===== config.mk =====
export PLATFORM = ihp-sg13g2
export DESIGN_NAME = even_mult
export DESIGN_NICKNAME = d
export VERILOG_FILES = /design/src/rtl/even_mult_pkg.sv /design/src/rtl/even_mult_shift_add_mult.sv /design/src/rtl/even_mult.sv
export SDC_FILE = /design/constraint.sdc
export NUM_CORES = 1
export LEC_CHECK = 0
export ABC_AREA = 1
export BUFFER_PORTS_ARGS = -buffer_cell sg13g2_buf_4
export CORE_ASPECT_RATIO = 0.75
export CORE_UTILIZATION = 53
export CTS_CLUSTER_DIAMETER = 50
export DETAILED_ROUTE_END_ITERATION = 7
export PLACE_DENSITY = 0.83
export SYNTH_ARGS = -nofsm -noshare
export SYNTH_HDL_FRONTEND = slang
export SYNTH_SLANG_ARGS = --single-unit

===== constraint.sdc =====
create_clock -name clk -period 2.2 [get_ports clk]
set_clock_uncertainty 0.1 [all_clocks]
set_input_delay 0.11 -clock clk [delete_from_list [all_inputs] [get_ports clk]]
set_output_delay 0.11 -clock clk [all_outputs]
set_load 0.03 [all_outputs]

===== src/rtl/even_mult_pkg.sv =====
// -----------------------------------------------------------------------------
// even_mult_pkg
//   Shared definitions for the even-product processor:
//     - state_t : controller states (IDLE, CHECK, MULT, DONE)
//     - W_DEF   : default accumulator/result width
//     - IW_DEF  : default loop-index width (also shift-add cycles per multiply)
// -----------------------------------------------------------------------------
package even_mult_pkg;

    localparam int W_DEF  = 16;
    localparam int IW_DEF = 8;

    typedef enum logic [1:0] {
        IDLE  = 2'd0,
        CHECK = 2'd1,
        MULT  = 2'd2,
        DONE  = 2'd3
    } state_t;

endpackage


===== src/rtl/even_mult_shift_add_mult.sv =====
// -----------------------------------------------------------------------------
// shift_add_mult
//   Sequential unsigned multiplier, LSB-first over b. A start pulse loads the
//   operands; the unit is then busy for exactly IW cycles. On the last busy
//   cycle done=1 and p carries the finished product (truncated to W bits), so
//   the caller can capture it on that same edge.
// Ports
//   clk    in   1   rising-edge clock
//   reset  in   1   asynchronous, active-low
//   start  in   1   load a/b and begin (ignored by caller while busy)
//   a      in   W   multiplicand
//   b      in   IW  multiplier
//   busy   out  1   operation in progress
//   done   out  1   last shift-add cycle; p is the final product
//   p      out  W   running partial product including the current step
// -----------------------------------------------------------------------------
module shift_add_mult #(
    parameter int W  = 16,
    parameter int IW = 8
) (
    input  logic          clk,
    input  logic          reset,
    input  logic          start,
    input  logic [W-1:0]  a,
    input  logic [IW-1:0] b,
    output logic          busy,
    output logic          done,
    output logic [W-1:0]  p
);

    localparam int CW = (IW > 1) ? $clog2(IW) : 1;

    logic [W-1:0]  a_sh;
    logic [IW-1:0] b_sh;
    logic [W-1:0]  p_acc;
    logic [W-1:0]  p_next;
    logic [CW-1:0] cnt;
    logic          busy_r;

    // Shifting a left inside a W-bit register discards high bits, which is
    // exactly the modulo 2**W truncation of the product.
    always_comb begin
        p_next = p_acc;
        if (b_sh[0]) begin
            p_next = p_acc + a_sh;
        end
    end

    assign busy = busy_r;
    assign done = busy_r && (cnt == CW'(IW - 1));
    assign p    = p_next;

    always_ff @(posedge clk or negedge reset) begin
        if (!reset) begin
            a_sh   <= '0;
            b_sh   <= '0;
            p_acc  <= '0;
            cnt    <= '0;
            busy_r <= 1'b0;
        end else if (start) begin
            a_sh   <= a;
            b_sh   <= b;
            p_acc  <= '0;
            cnt    <= '0;
            busy_r <= 1'b1;
        end else if (busy_r) begin
            a_sh  <= a_sh << 1;
            b_sh  <= b_sh >> 1;
            p_acc <= p_next;
            cnt   <= cnt + 1'b1;
            if (done) begin
                busy_r <= 1'b0;
            end
        end
    end

endmodule


===== src/rtl/even_mult.sv =====
// -----------------------------------------------------------------------------
// even_mult
//   Single-purpose processor computing 2*4*...*N_MAX (mod 2**W) with a
//   controller FSM, acc/i registers and a sequential shift-add multiplier.
//   Handshake: go_i is a level sampled on each rising edge and only acted on
//   in IDLE or DONE; done is a registered flag that is high exactly while the
//   FSM sits in DONE, and result (= acc) holds the final product there.
// Ports
//   clk        in   1   rising-edge clock
//   reset      in   1   asynchronous, active-low
//   go_i       in   1   start request
//   result     out  W   accumulator contents (intermediate products visible)
//   done       out  1   run complete, result valid
//   dbg_state  out  2   current controller state for checkers
// -----------------------------------------------------------------------------
module even_mult
    import even_mult_pkg::*;
#(
    parameter int N_MAX = 12,
    parameter int W     = W_DEF,
    parameter int IW    = IW_DEF
) (
    input  logic         clk,
    input  logic         reset,
    input  logic         go_i,
    output logic [W-1:0] result,
    output logic         done,
    output state_t       dbg_state
);

    localparam logic [IW-1:0] NMAX_V = IW'(N_MAX);

    state_t        state, state_n;
    logic [W-1:0]  acc, acc_n;
    logic [IW-1:0] i, i_n;
    logic          done_r;

    logic          mul_start;
    logic          mul_busy;
    logic          mul_done;
    logic [W-1:0]  mul_p;

    shift_add_mult #(
        .W  (W),
        .IW (IW)
    ) u_mult (
        .clk   (clk),
        .reset (reset),
        .start (mul_start),
        .a     (acc),
        .b     (i),
        .busy  (mul_busy),
        .done  (mul_done),
        .p     (mul_p)
    );

    always_comb begin
        state_n   = state;
        acc_n     = acc;
        i_n       = i;
        mul_start = 1'b0;
        case (state)
            IDLE, DONE: begin
                if (go_i) begin
                    acc_n   = W'(1);
                    i_n     = IW'(1);
                    state_n = CHECK;
                end
            end
            CHECK: begin
                if (i > NMAX_V) begin
                    state_n = DONE;
                end else if (i[0]) begin
                    i_n = i + 1'b1;
                end else begin
                    mul_start = 1'b1;
                    state_n   = MULT;
                end
            end
            MULT: begin
                // Product is captured on the multiplier's final cycle, so a
                // multiply costs exactly IW cycles in this state.
                if (mul_busy && mul_done) begin
                    acc_n   = mul_p;
                    i_n     = i + 1'b1;
                    state_n = CHECK;
                end
            end
            default: state_n = IDLE;
        endcase
    end

    always_ff @(posedge clk or negedge reset) begin
        if (!reset) begin
            state  <= IDLE;
            acc    <= '0;
            i      <= '0;
            done_r <= 1'b0;
        end else begin
            state  <= state_n;
            acc    <= acc_n;
            i      <= i_n;
            done_r <= (state_n == DONE);
        end
    end

    assign result    = acc;
    assign done      = done_r;
    assign dbg_state = state;

endmodule


==> reports/qor.yml, run 1 <==
status:
  status: "finished, violations left"
  violated_checks: "fanout limit"
floorplan:
  initial_utilization: 0.561
  chipWidth_um: 163
  dieArea_um2: 21300
  top_level_ports: 22
  std_cell_rows: 24
  die_height_um: 131
  fp.coreArea_um2: 11500
  nWellTaps: 0
timing:
  timing_worst_slew_pin_value_ps: 272
  min_period_ps: 2040
  grt_setup_unrepaired: "false"
  tns_ps: 0
  max_freq_ghz: 0.489
  slew_viol_final: 0
  timing_hold_violations_final: 0
  min_period_over_period: 0.929
  setup-violations-final: 0
  worst_slew_margin_rel: 0.891
  worst_hold_slack_ps: 194
  drv_fanout: 1
finish:
  layout.cells.most_common_list: "nand2_1 (131), dfrbpq_1 (67), inv_1 (57)"
  layout.cells.most_common: "nand2_1"
  fin_nets: 527
  drive_above_1_share: 0.103
  antenna_cells_inserted: 0
  area.growth.synth_to_final_pct: 15.3
  num-fill-cells: 573
power_and_ir_drop:
  power.ir.vdd_worst_v: 0.0149
  fraction_of_power_consumed_by_sequential_logic: 0.518
  power_report.internal_total_w: 0.00305
  combinationalPowerShare: 0.270
  power_per_cell_area_nw_per_um2: 582
  p_sw_w: 0.00129
  total_power_w: 0.00434
  pwr-share-clk: 0.212
  switching_share: 0.297
  leakage_dissipation_nw: 301
route:
  detail-route-antenna-nets: 0
  drtIter0Drc: 179
  viasPerCell: 6.03
  drc_viols: 0
  vias: 3225
  postRouteWirelength_um: 11500
  avgRoutedWirePerCell_um: 21.5
  drt_pass1_iterations: 4
global_route:
  first_pass_grt_wire_length_um: 18400
  grt.total_usage: 0.0756
  number_of_global_route_vias_before_repair: 3121
  grt_overflow: 0
  antenna_found_initial: 0
  grt_max_degree: 17
clock_network:
  cts_num_sinks: 67
  tritoncts.num_buffers: 17
  htree_levels: 4
  tritoncts: "built"
  cts-resized-gates: 0
  cts.reportedPaths.clkPinSlew_ps: 30
  worstSkewPairLatency_ps: 340
  cts-root-buf: "buf_4"
  cts_buffer_depth: 2
synth:
  seq_area_frac_synth: 0.507
  postSynthAreaPerCell_um2: 14.2
  post-synth-top-area-cell: "dfrbpq_1"
  synth.area.top_cells: "dfrbpq_1 (51%), nand2_1 (15%), o21ai_1 (7.3%)"
  synth-main-ff-cell: "dfrbpq_1"
  ys_warn_count: 1
  postSynthRegisterBits: 67
  share_of_the_synthesized_area_in_the_top_cell_type: 0.507
  synth_area_um2: 6480
  syn_inst: 457
  net_count_after_synthesis: 460
  yosys.cell_types.count: 25
setup_path:
  timing.critical_path.fanout_max: 4
  worst_ep_arrival_time_ps: 2160
  critical_path_start_type: "register"
  critical_path_type: "register to register"
  critPathRequiredTime_ps: 2320
  critPathCaptureType: "register"
worst_hold_path:
  type_of_the_worst_min_delay_path: "register to register"
flow_run:
  number_of_maximum_capacitance_constraint_violations: 0
place:
  port-buffer-count: 21
  globalplace.congestion: 0.473
  post-dp-hpwl_um: 8620
routing by layer:
metal   GRT usage  vias up  wire length, µm
Metal1          -     1669                -
Metal2      0.177     1460             5800
Metal4   0.000846        2              350
Metal3      0.129       94             5350
Metal5          0        -               11
final timing paths:
check	startpoint	endpoint	slack [ps]	cells after the start
max	u_mult.a_sh[0]$_DFFE_PN0P_	result[14]$_DFFE_PN0P_	160	20
min	u_mult.b_sh[3]$_DFFE_PN0P_	u_mult.b_sh[3]$_DFFE_PN0P_	190	2
max reg2reg	u_mult.a_sh[0]$_DFFE_PN0P_	result[14]$_DFFE_PN0P_	160	20
min reg2reg	u_mult.b_sh[3]$_DFFE_PN0P_	u_mult.b_sh[3]$_DFFE_PN0P_	190	2
max in group asynchronous	reset	u_mult.a_sh[14]$_DFFE_PN0P_	1080	5
min in group asynchronous	reset	u_mult.a_sh[11]$_DFFE_PN0P_	260	2
synth_stat cells, types with 7 or more instances:
library cell / n
buf_1: 11
nor2_1: 38
nand2b_1: 9
a21oi_1: 21
nand2_1: 131
o21ai_1: 52
inv_1: 44
nor2b_1: 8
nand3_1: 24
a22oi_1: 8
nand2_2: 7
dfrbpq_1: 67
xor2_1: 9
state kept, by name, indices dropped and copies added, names as in the netlist:
signal	count
result	16
dbg_state	2
u_mult.a_sh	16
i	8
u_mult.p_acc	16
done	1
u_mult.cnt	3
u_mult.b_sh	4
u_mult.busy	1
final cells by class:
type / count / area, µm² / share of cell area
sequential: 67 / 3280 / 0.440
clock buffer: 17 / 392 / 0.0525
multi-input combinational: 334 / 2860 / 0.384
inverter: 44 / 240 / 0.0321
clock inverter: 13 / 70.8 / 0.00948
timing repair buffer: 60 / 619 / 0.0828
worst max-delay path: stages (launching register included):
cell      delay [ps]
dfrbpq_1         210
nand2_2           80
o21ai_1          150
nand2_1          110
nand2_2           60
nand2_2           50
nand2_2           50
nand2_2           60
nand2b_2          40
nand3_1          120
nand2b_2          60
nand3_1          110
nand2b_2          50
nand3_1          110
nand2b_2          50
nand3_1          110
nand2b_2          60
nand3b_1         100
nand3_1           70
nand3_1          100
nand2_1           50
power groups by stage:
stage	clock (W)	combinational [W]	sequential, W
floorplan	0	0.000791	0.00224
global placement	0	0.00112	0.00225
detailed placement	0	0.00116	0.00226
CTS	0.000934	0.00116	0.00225
global route	0.000991	0.00131	0.00228
finish	0.000920	0.00117	0.00225
timing repair:
item | 4_1_cts | 5_1_grt
hold endpoints to repair | 5 | 0
setup buffers | 0 | 4
hold buffers | 2 | 0
endpoints found under the setup margin | 0 | 3
cell families after synthesis:
family / Yosys count / share of synthesized area
buffers and inverters: 56 / 0.0507
DFF: 67 / 0.507
AOI/OAI and AO/OA: 82 / 0.118
and+or+nand+nor: 240 / 0.298
xor gates and xnor gates: 12 / 0.0269
metrics by stage:
step / cell area (µm²) / std cells / worst slack [ps] / util
after floorplan: 6480 / 457 / 469 / -
after global placement: 6940 / 499 / 357 / 0.602
after detailed placement: 6940 / 499 / 177 / 0.602
after CTS: 7440 / 531 / 159 / 0.645
after global routing: 7470 / 535 / 8.86 / 0.647
final: 7470 / 535 / 156 / 0.647
Power figures use the tool's default switching activity.
==> run 2, diff against run 1 <==
--- a/config.mk
+++ b/config.mk
@@ -5,13 +5,12 @@
 export SDC_FILE = /design/constraint.sdc
 export NUM_CORES = 1
 export LEC_CHECK = 0
-export ABC_AREA = 1
 export BUFFER_PORTS_ARGS = -buffer_cell sg13g2_buf_4
 export CORE_ASPECT_RATIO = 0.75
 export CORE_UTILIZATION = 53
 export CTS_CLUSTER_DIAMETER = 50
 export DETAILED_ROUTE_END_ITERATION = 7
-export PLACE_DENSITY = 0.83
+export PLACE_DENSITY = 0.82
 export SYNTH_ARGS = -nofsm -noshare
 export SYNTH_HDL_FRONTEND = slang
 export SYNTH_SLANG_ARGS = --single-unit
==> reports/qor.yml, run 2 <==
status:
  status: "finished, violations left"
  violated_checks: "fanout limit"
clock_network:
  tritoncts.num_buffers: 17
  cts-root-buf: "buf_4"
  cts_num_sinks: 67
  cts.reportedPaths.clkPinSlew_ps: 30
  htree_levels: 4
  worstSkewPairLatency_ps: 330
  cts_buffer_depth: 2
  tritoncts: "built"
global_route:
  grt_max_degree: 17
  antenna_found_initial: 0
  grt_overflow: 0
  first_pass_grt_wire_length_um: 21300
  number_of_global_route_vias_before_repair: 3551
  grt.total_usage: 0.0753
floorplan:
  dieArea_um2: 24200
  chipWidth_um: 174
  nWellTaps: 0
  fp.coreArea_um2: 14100
  initial_utilization: 0.543
  std_cell_rows: 27
  die_height_um: 139
  top_level_ports: 22
synth:
  yosys.cell_types.count: 39
  net_count_after_synthesis: 517
  synth_area_um2: 7670
  synth-main-ff-cell: "dfrbpq_1"
  synth.area.top_cells: "dfrbpq_1 (43%), o21ai_1 (7.7%), nand2_1 (7.3%)"
  share_of_the_synthesized_area_in_the_top_cell_type: 0.428
  synthMostInstantiatedCell: "nand2_1"
  syn_inst: 514
  seq_area_frac_synth: 0.428
  postSynthRegisterBits: 67
  post-synth-top-area-cell: "dfrbpq_1"
  yosys-top-cells-count: "nand2_1 (77), dfrbpq_1 (67), o21ai_1 (65), nor2_1 (61), a21oi_1 (32)"
  postSynthAreaPerCell_um2: 14.9
  ys_warn_count: 1
setup_path:
  critical_path_type: "register to register"
  timing.critical_path.fanout_max: 6
  critPathCaptureType: "register"
  crit-reg2reg-launch: "u_mult.a_sh[0]$_DFFE_PN0P_"
  slack_of_the_worst_reg_to_reg_path_ps: 110
  worst_ep_arrival_time_ps: 2190
  timing.reg2reg.worst_path_depth: 12
  critPathRequiredTime_ps: 2300
  critical_path_start_type: "register"
  critical_path.reg2reg.endpoint: "result[11]$_DFFE_PN0P_"
worst_hold_path:
  min_from: "u_mult.b_sh[3]$_DFFE_PN0P_"
  type_of_the_worst_min_delay_path: "register to register"
  min_delay_path_depth: 2
  hold_path_end: "u_mult.b_sh[3]$_DFFE_PN0P_"
timing:
  drv_fanout: 1
  slew_viol_final: 0
  max_freq_ghz: 0.479
  timing_hold_violations_final: 0
  setup-violations-final: 0
  worst_case_setup_margin_in_the_final_layout_ps: 112
  worst_slew_margin_rel: 0.821
  min_period_ps: 2090
  min_period_over_period: 0.949
  timing_worst_slew_pin_value_ps: 450
finish:
  layout.cells.most_common_list: "nand2_1 (77), o21ai_1 (65), dfrbpq_1 (64)"
  final_cell_area_um2: 8280
  layout.cells.most_common: "nand2_1"
  num-fill-cells: 771
  fin_nets: 563
  postLayoutCoreUtil: 0.587
  drive_above_1_share: 0.116
  area.growth.synth_to_final_pct: 8.00
  non_filler_cells_final: 571
  antenna_cells_inserted: 0
power_and_ir_drop:
  power_per_cell_area_nw_per_um2: 496
  power.ir.vdd_worst_v: 0.00678
  leakage_dissipation_nw: 407
  total_power_w: 0.00411
place:
  post-dp-hpwl_um: 9690
  instance_area_after_placement_um2: 7730
  dpl.cell_count: 535
  globalplace.congestion: 0.466
  pre_cts_ws_ps: 83.2
  port-buffer-count: 21
route:
  viasPerCell: 6.29
  detail-route-antenna-nets: 0
  avgRoutedWirePerCell_um: 22.7
  postRouteWirelength_um: 13000
  drtIter0Drc: 288
  drt_pass1_iterations: 4
  drc_viols: 0
  vias: 3591
flow_run:
  number_of_maximum_capacitance_constraint_violations: 0
## run 2: changes by cell type after synthesis, sizes merged, moves of 6 or more
| cell | before | now |
|---|---|---|
| buf | 12 | 41 |
| xnor2 | 3 | 19 |
| inv | 44 | 12 |
| o21ai | 52 | 65 |
| nand2 | 138 | 78 |
| nand3 | 24 | 17 |
| nor2 | 39 | 63 |
| nand2b | 14 | 8 |
| xor2 | 9 | 21 |
| and2 | 2 | 27 |
| nor4 | 1 | 7 |
| a21oi | 21 | 37 |
## run 2: kinds of logic (layout without fill, tap and decap cells)
family / count (synthesis) / after routing / synth area share
flops: 67 / 67 / 0.428
compound gates: 111 / 111 / 0.139
xor+xnor: 40 / 40 / 0.0757
mux: 5 / 5 / 0.0118
buf+inv: 53 / 110 / 0.0800
simple gates: 238 / 238 / 0.265
## run 2: layer usage
layer | wire (µm) | track usage
Metal3 | 6090 | 0.129
Metal2 | 6310 | 0.177
Metal5 | 28 | 0
Metal4 | 530 | 0.000378
## run 2: final cells by class
| cell class | instances | area, µm² | area share |
|---|---|---|---|
| Inverter | 12 | 68.9 | 0.00833 |
| Sequential cell | 67 | 3290 | 0.397 |
| Multi-Input combinational cell | 394 | 3780 | 0.457 |
| Clock buffer | 17 | 392 | 0.0473 |
| Clock inverter | 13 | 70.8 | 0.00855 |
| Timing Repair Buffer | 68 | 679 | 0.0820 |
## run 2: worst max-delay path: stages (launching register included)
cell and delay, ps:
dfrbpq_1 250, nand2_2 90, o21ai_1 160, a221oi_1 160, o21ai_1 120, buf_2 120, a21oi_2 80, nor4_2 220
o21ai_1 160, a21oi_2 100, xnor2_1 190, or4_1 130, nand3_1 80
## run 2: worst max-delay path by stage
stage                                 from                           end  cells past startpoint
5_1_grt         u_mult.a_sh[1]$_DFFE_PN0P_  u_mult.p_acc[15]$_DFFE_PN0P_                     13
3_5_place_dp   u_mult.p_acc[0]$_DFFE_PN0P_        result[14]$_DFFE_PN0P_                     11
4_1_cts        u_mult.p_acc[0]$_DFFE_PN0P_        result[14]$_DFFE_PN0P_                     11
6_report        u_mult.a_sh[0]$_DFFE_PN0P_        result[11]$_DFFE_PN0P_                     12
2_1_floorplan   u_mult.a_sh[0]$_DFFE_PN0P_        result[14]$_DFFE_PN0P_                     12
3_3_place_gp   u_mult.p_acc[0]$_DFFE_PN0P_        result[14]$_DFFE_PN0P_                     11
## run 2: stage by stage
step                      TNS [ps]  hold WS [ps]
after floorplan                  0           107
after global placement           0           183
after detailed placement         0           185
after CTS                        0           195
after global routing         -39.0           216
final                            0           197
## run 2: what timing repair did
| action | 4_1_cts | 5_1_grt |
|---|---|---|
| hold buffers | 2 | 0 |
| setup endpoints to repair | 0 | 10 |
| resized for setup | 0 | 5 |
| endpoints found under the hold margin | 8 | 0 |
| setup buffers | 0 | 4 |
## run 2: power by group
| group | switching, W | internal, W |
|---|---|---|
| Sequential | 0.000189 | 0.00197 |
| Combinational | 0.000644 | 0.000369 |
| Clock | 0.000365 | 0.000565 |
==> run 3, diff against run 2 <==
--- a/config.mk
+++ b/config.mk
@@ -8,6 +8,7 @@
 export BUFFER_PORTS_ARGS = -buffer_cell sg13g2_buf_4
 export CORE_ASPECT_RATIO = 0.75
 export CORE_UTILIZATION = 53
+export CTS_BUF_LIST = sg13g2_buf_4
 export CTS_CLUSTER_DIAMETER = 50
 export DETAILED_ROUTE_END_ITERATION = 7
 export PLACE_DENSITY = 0.82
==> reports/qor.yml, run 3 (synthesis results as in run 2) <==
status:
  status: "finished, violations left"
  violated_checks: "fanout limit"
timing:
  timing_hold_violations_final: 0
  worst_slew_margin_rel: 0.805
  slew_viol_final: 0
  min_period_ps: 2070
  tns_ps: 0
  max_freq_ghz: 0.483
  min_period_over_period: 0.942
  timing_worst_slew_pin_value_ps: 488
  drv_fanout: 1
  setup-violations-final: 0
  worst_case_setup_margin_in_the_final_layout_ps: 129
clock_network:
  cts_num_sinks: 67
  worstSkewPairLatency_ps: 290
  tritoncts.num_buffers: 17
  cts-root-buf: "buf_4"
  cts_buffer_depth: 2
  tritoncts: "built"
  htree_levels: 4
  cts.reportedPaths.clkPinSlew_ps: 40
route:
  vias: 3566
  drtIter0Drc: 260
  detail-route-antenna-nets: 0
  drt_pass1_iterations: 5
  postRouteWirelength_um: 12900
  avgRoutedWirePerCell_um: 22.7
  viasPerCell: 6.26
  drc_viols: 0
setup_path:
  critical_path_start_type: "register"
  worst_ep_arrival_time_ps: 2130
  critPathCaptureType: "register"
  critical_path_type: "register to register"
  timing.critical_path.fanout_max: 6
  critPathRequiredTime_ps: 2260
finish:
  num-fill-cells: 781
  antenna_cells_inserted: 0
  area.growth.synth_to_final_pct: 6.04
  fin_nets: 562
  drive_above_1_share: 0.118
  layout.cells.most_common: "nand2_1"
  layout.cells.most_common_list: "nand2_1 (77), o21ai_1 (65), dfrbpq_1 (64)"
  postLayoutCoreUtil: 0.576
power_and_ir_drop:
  leakage_dissipation_nw: 411
  power.ir.vdd_worst_v: 0.00504
  power_per_cell_area_nw_per_um2: 465
  total_power_w: 0.00378
floorplan:
  initial_utilization: 0.543
  fp.coreArea_um2: 14100
  chipWidth_um: 174
  die_height_um: 139
  top_level_ports: 22
  nWellTaps: 0
  dieArea_um2: 24200
  std_cell_rows: 27
global_route:
  grt.total_usage: 0.0749
  grt_max_degree: 17
  antenna_found_initial: 0
  grt_overflow: 0
  first_pass_grt_wire_length_um: 21200
  number_of_global_route_vias_before_repair: 3531
flow_run:
  number_of_maximum_capacitance_constraint_violations: 0
place:
  port-buffer-count: 21
  pre_cts_ws_ps: 83.2
  post-dp-hpwl_um: 9690
  globalplace.congestion: 0.466
worst_hold_path:
  type_of_the_worst_min_delay_path: "input port to register"
-- run 3: cell types whose count changed in the layout (fill, tap and decap cells not counted), sizes merged --
cell,change
dlygate4sd3,-1
-- run 3: area by class of cell --
class / count / area [µm²] / share of cell area
clock inverter: 13 / 70.8 / 0.00871
clock buffer: 17 / 247 / 0.0304
sequential: 67 / 3290 / 0.404
multi-input combinational: 394 / 3790 / 0.467
timing repair buffer: 67 / 662 / 0.0815
inverter: 12 / 68.9 / 0.00848
-- run 3: path summary, 6_finish.rpt --
check / startpoint / end / slack (ps) / cells after the start
worst max-delay path: u_mult.a_sh[0]$_DFFE_PN0P_ / result[11]$_DFFE_PN0P_ / 130 / 12
worst min-delay path: go_i / dbg_state[0]$_DFF_PN0_ / 40 / 5
max in group asynchronous: reset / u_mult.a_sh[4]$_DFFE_PN0P_ / 1050 / 5
min in group asynchronous: reset / u_mult.a_sh[15]$_DFFE_PN0P_ / 290 / 2
worst min register to register: u_mult.b_sh[3]$_DFFE_PN0P_ / u_mult.b_sh[3]$_DFFE_PN0P_ / 200 / 2
worst max register to register: u_mult.a_sh[0]$_DFFE_PN0P_ / result[11]$_DFFE_PN0P_ / 130 / 12
-- run 3: critical path: stages (launching register included) --
cell and delay, ps:
dfrbpq_1 250, nand2_2 90, o21ai_1 160, a221oi_1 160
o21ai_1 120, buf_2 120, a21oi_2 80, nor4_2 220
o21ai_1 160, a21oi_2 90, xnor2_1 190, or4_1 130
nand3_1 80
-- run 3: power breakdown --
group | switching (W) | internal [W]
combinational | 0.000643 | 0.000369
sequential | 0.000189 | 0.00197
clock | 0.000313 | 0.000299
-- run 3: per-layer routing --
layer / wire length [µm] / GRT usage / vias up
Metal3: 6070 / 0.128 / 96
Metal5: 5 / 0 / -
Metal4: 447 / 0.000378 / 2
Metal1: - / - / 1861
Metal2: 6420 / 0.177 / 1607
-- run 3: per-stage QoR --
step | cell area (µm²) | cells | hold slack [ps]
2_1_floorplan | 7670 | 514 | 107
3_3_place_gp | 7730 | 535 | 183
3_5_place_dp | 7730 | 535 | 185
4_1_cts | 8070 | 566 | 12.5
5_1_grt | 8130 | 570 | 19.3
6_report | 8130 | 570 | 42.5
-- run 3: repair_timing --
action,4_1_cts,5_1_grt
hold buffers,1,0
endpoints found under the hold margin,3,0
endpoints found under the setup margin,0,10
setup buffers,0,4
gates resized for setup,0,6
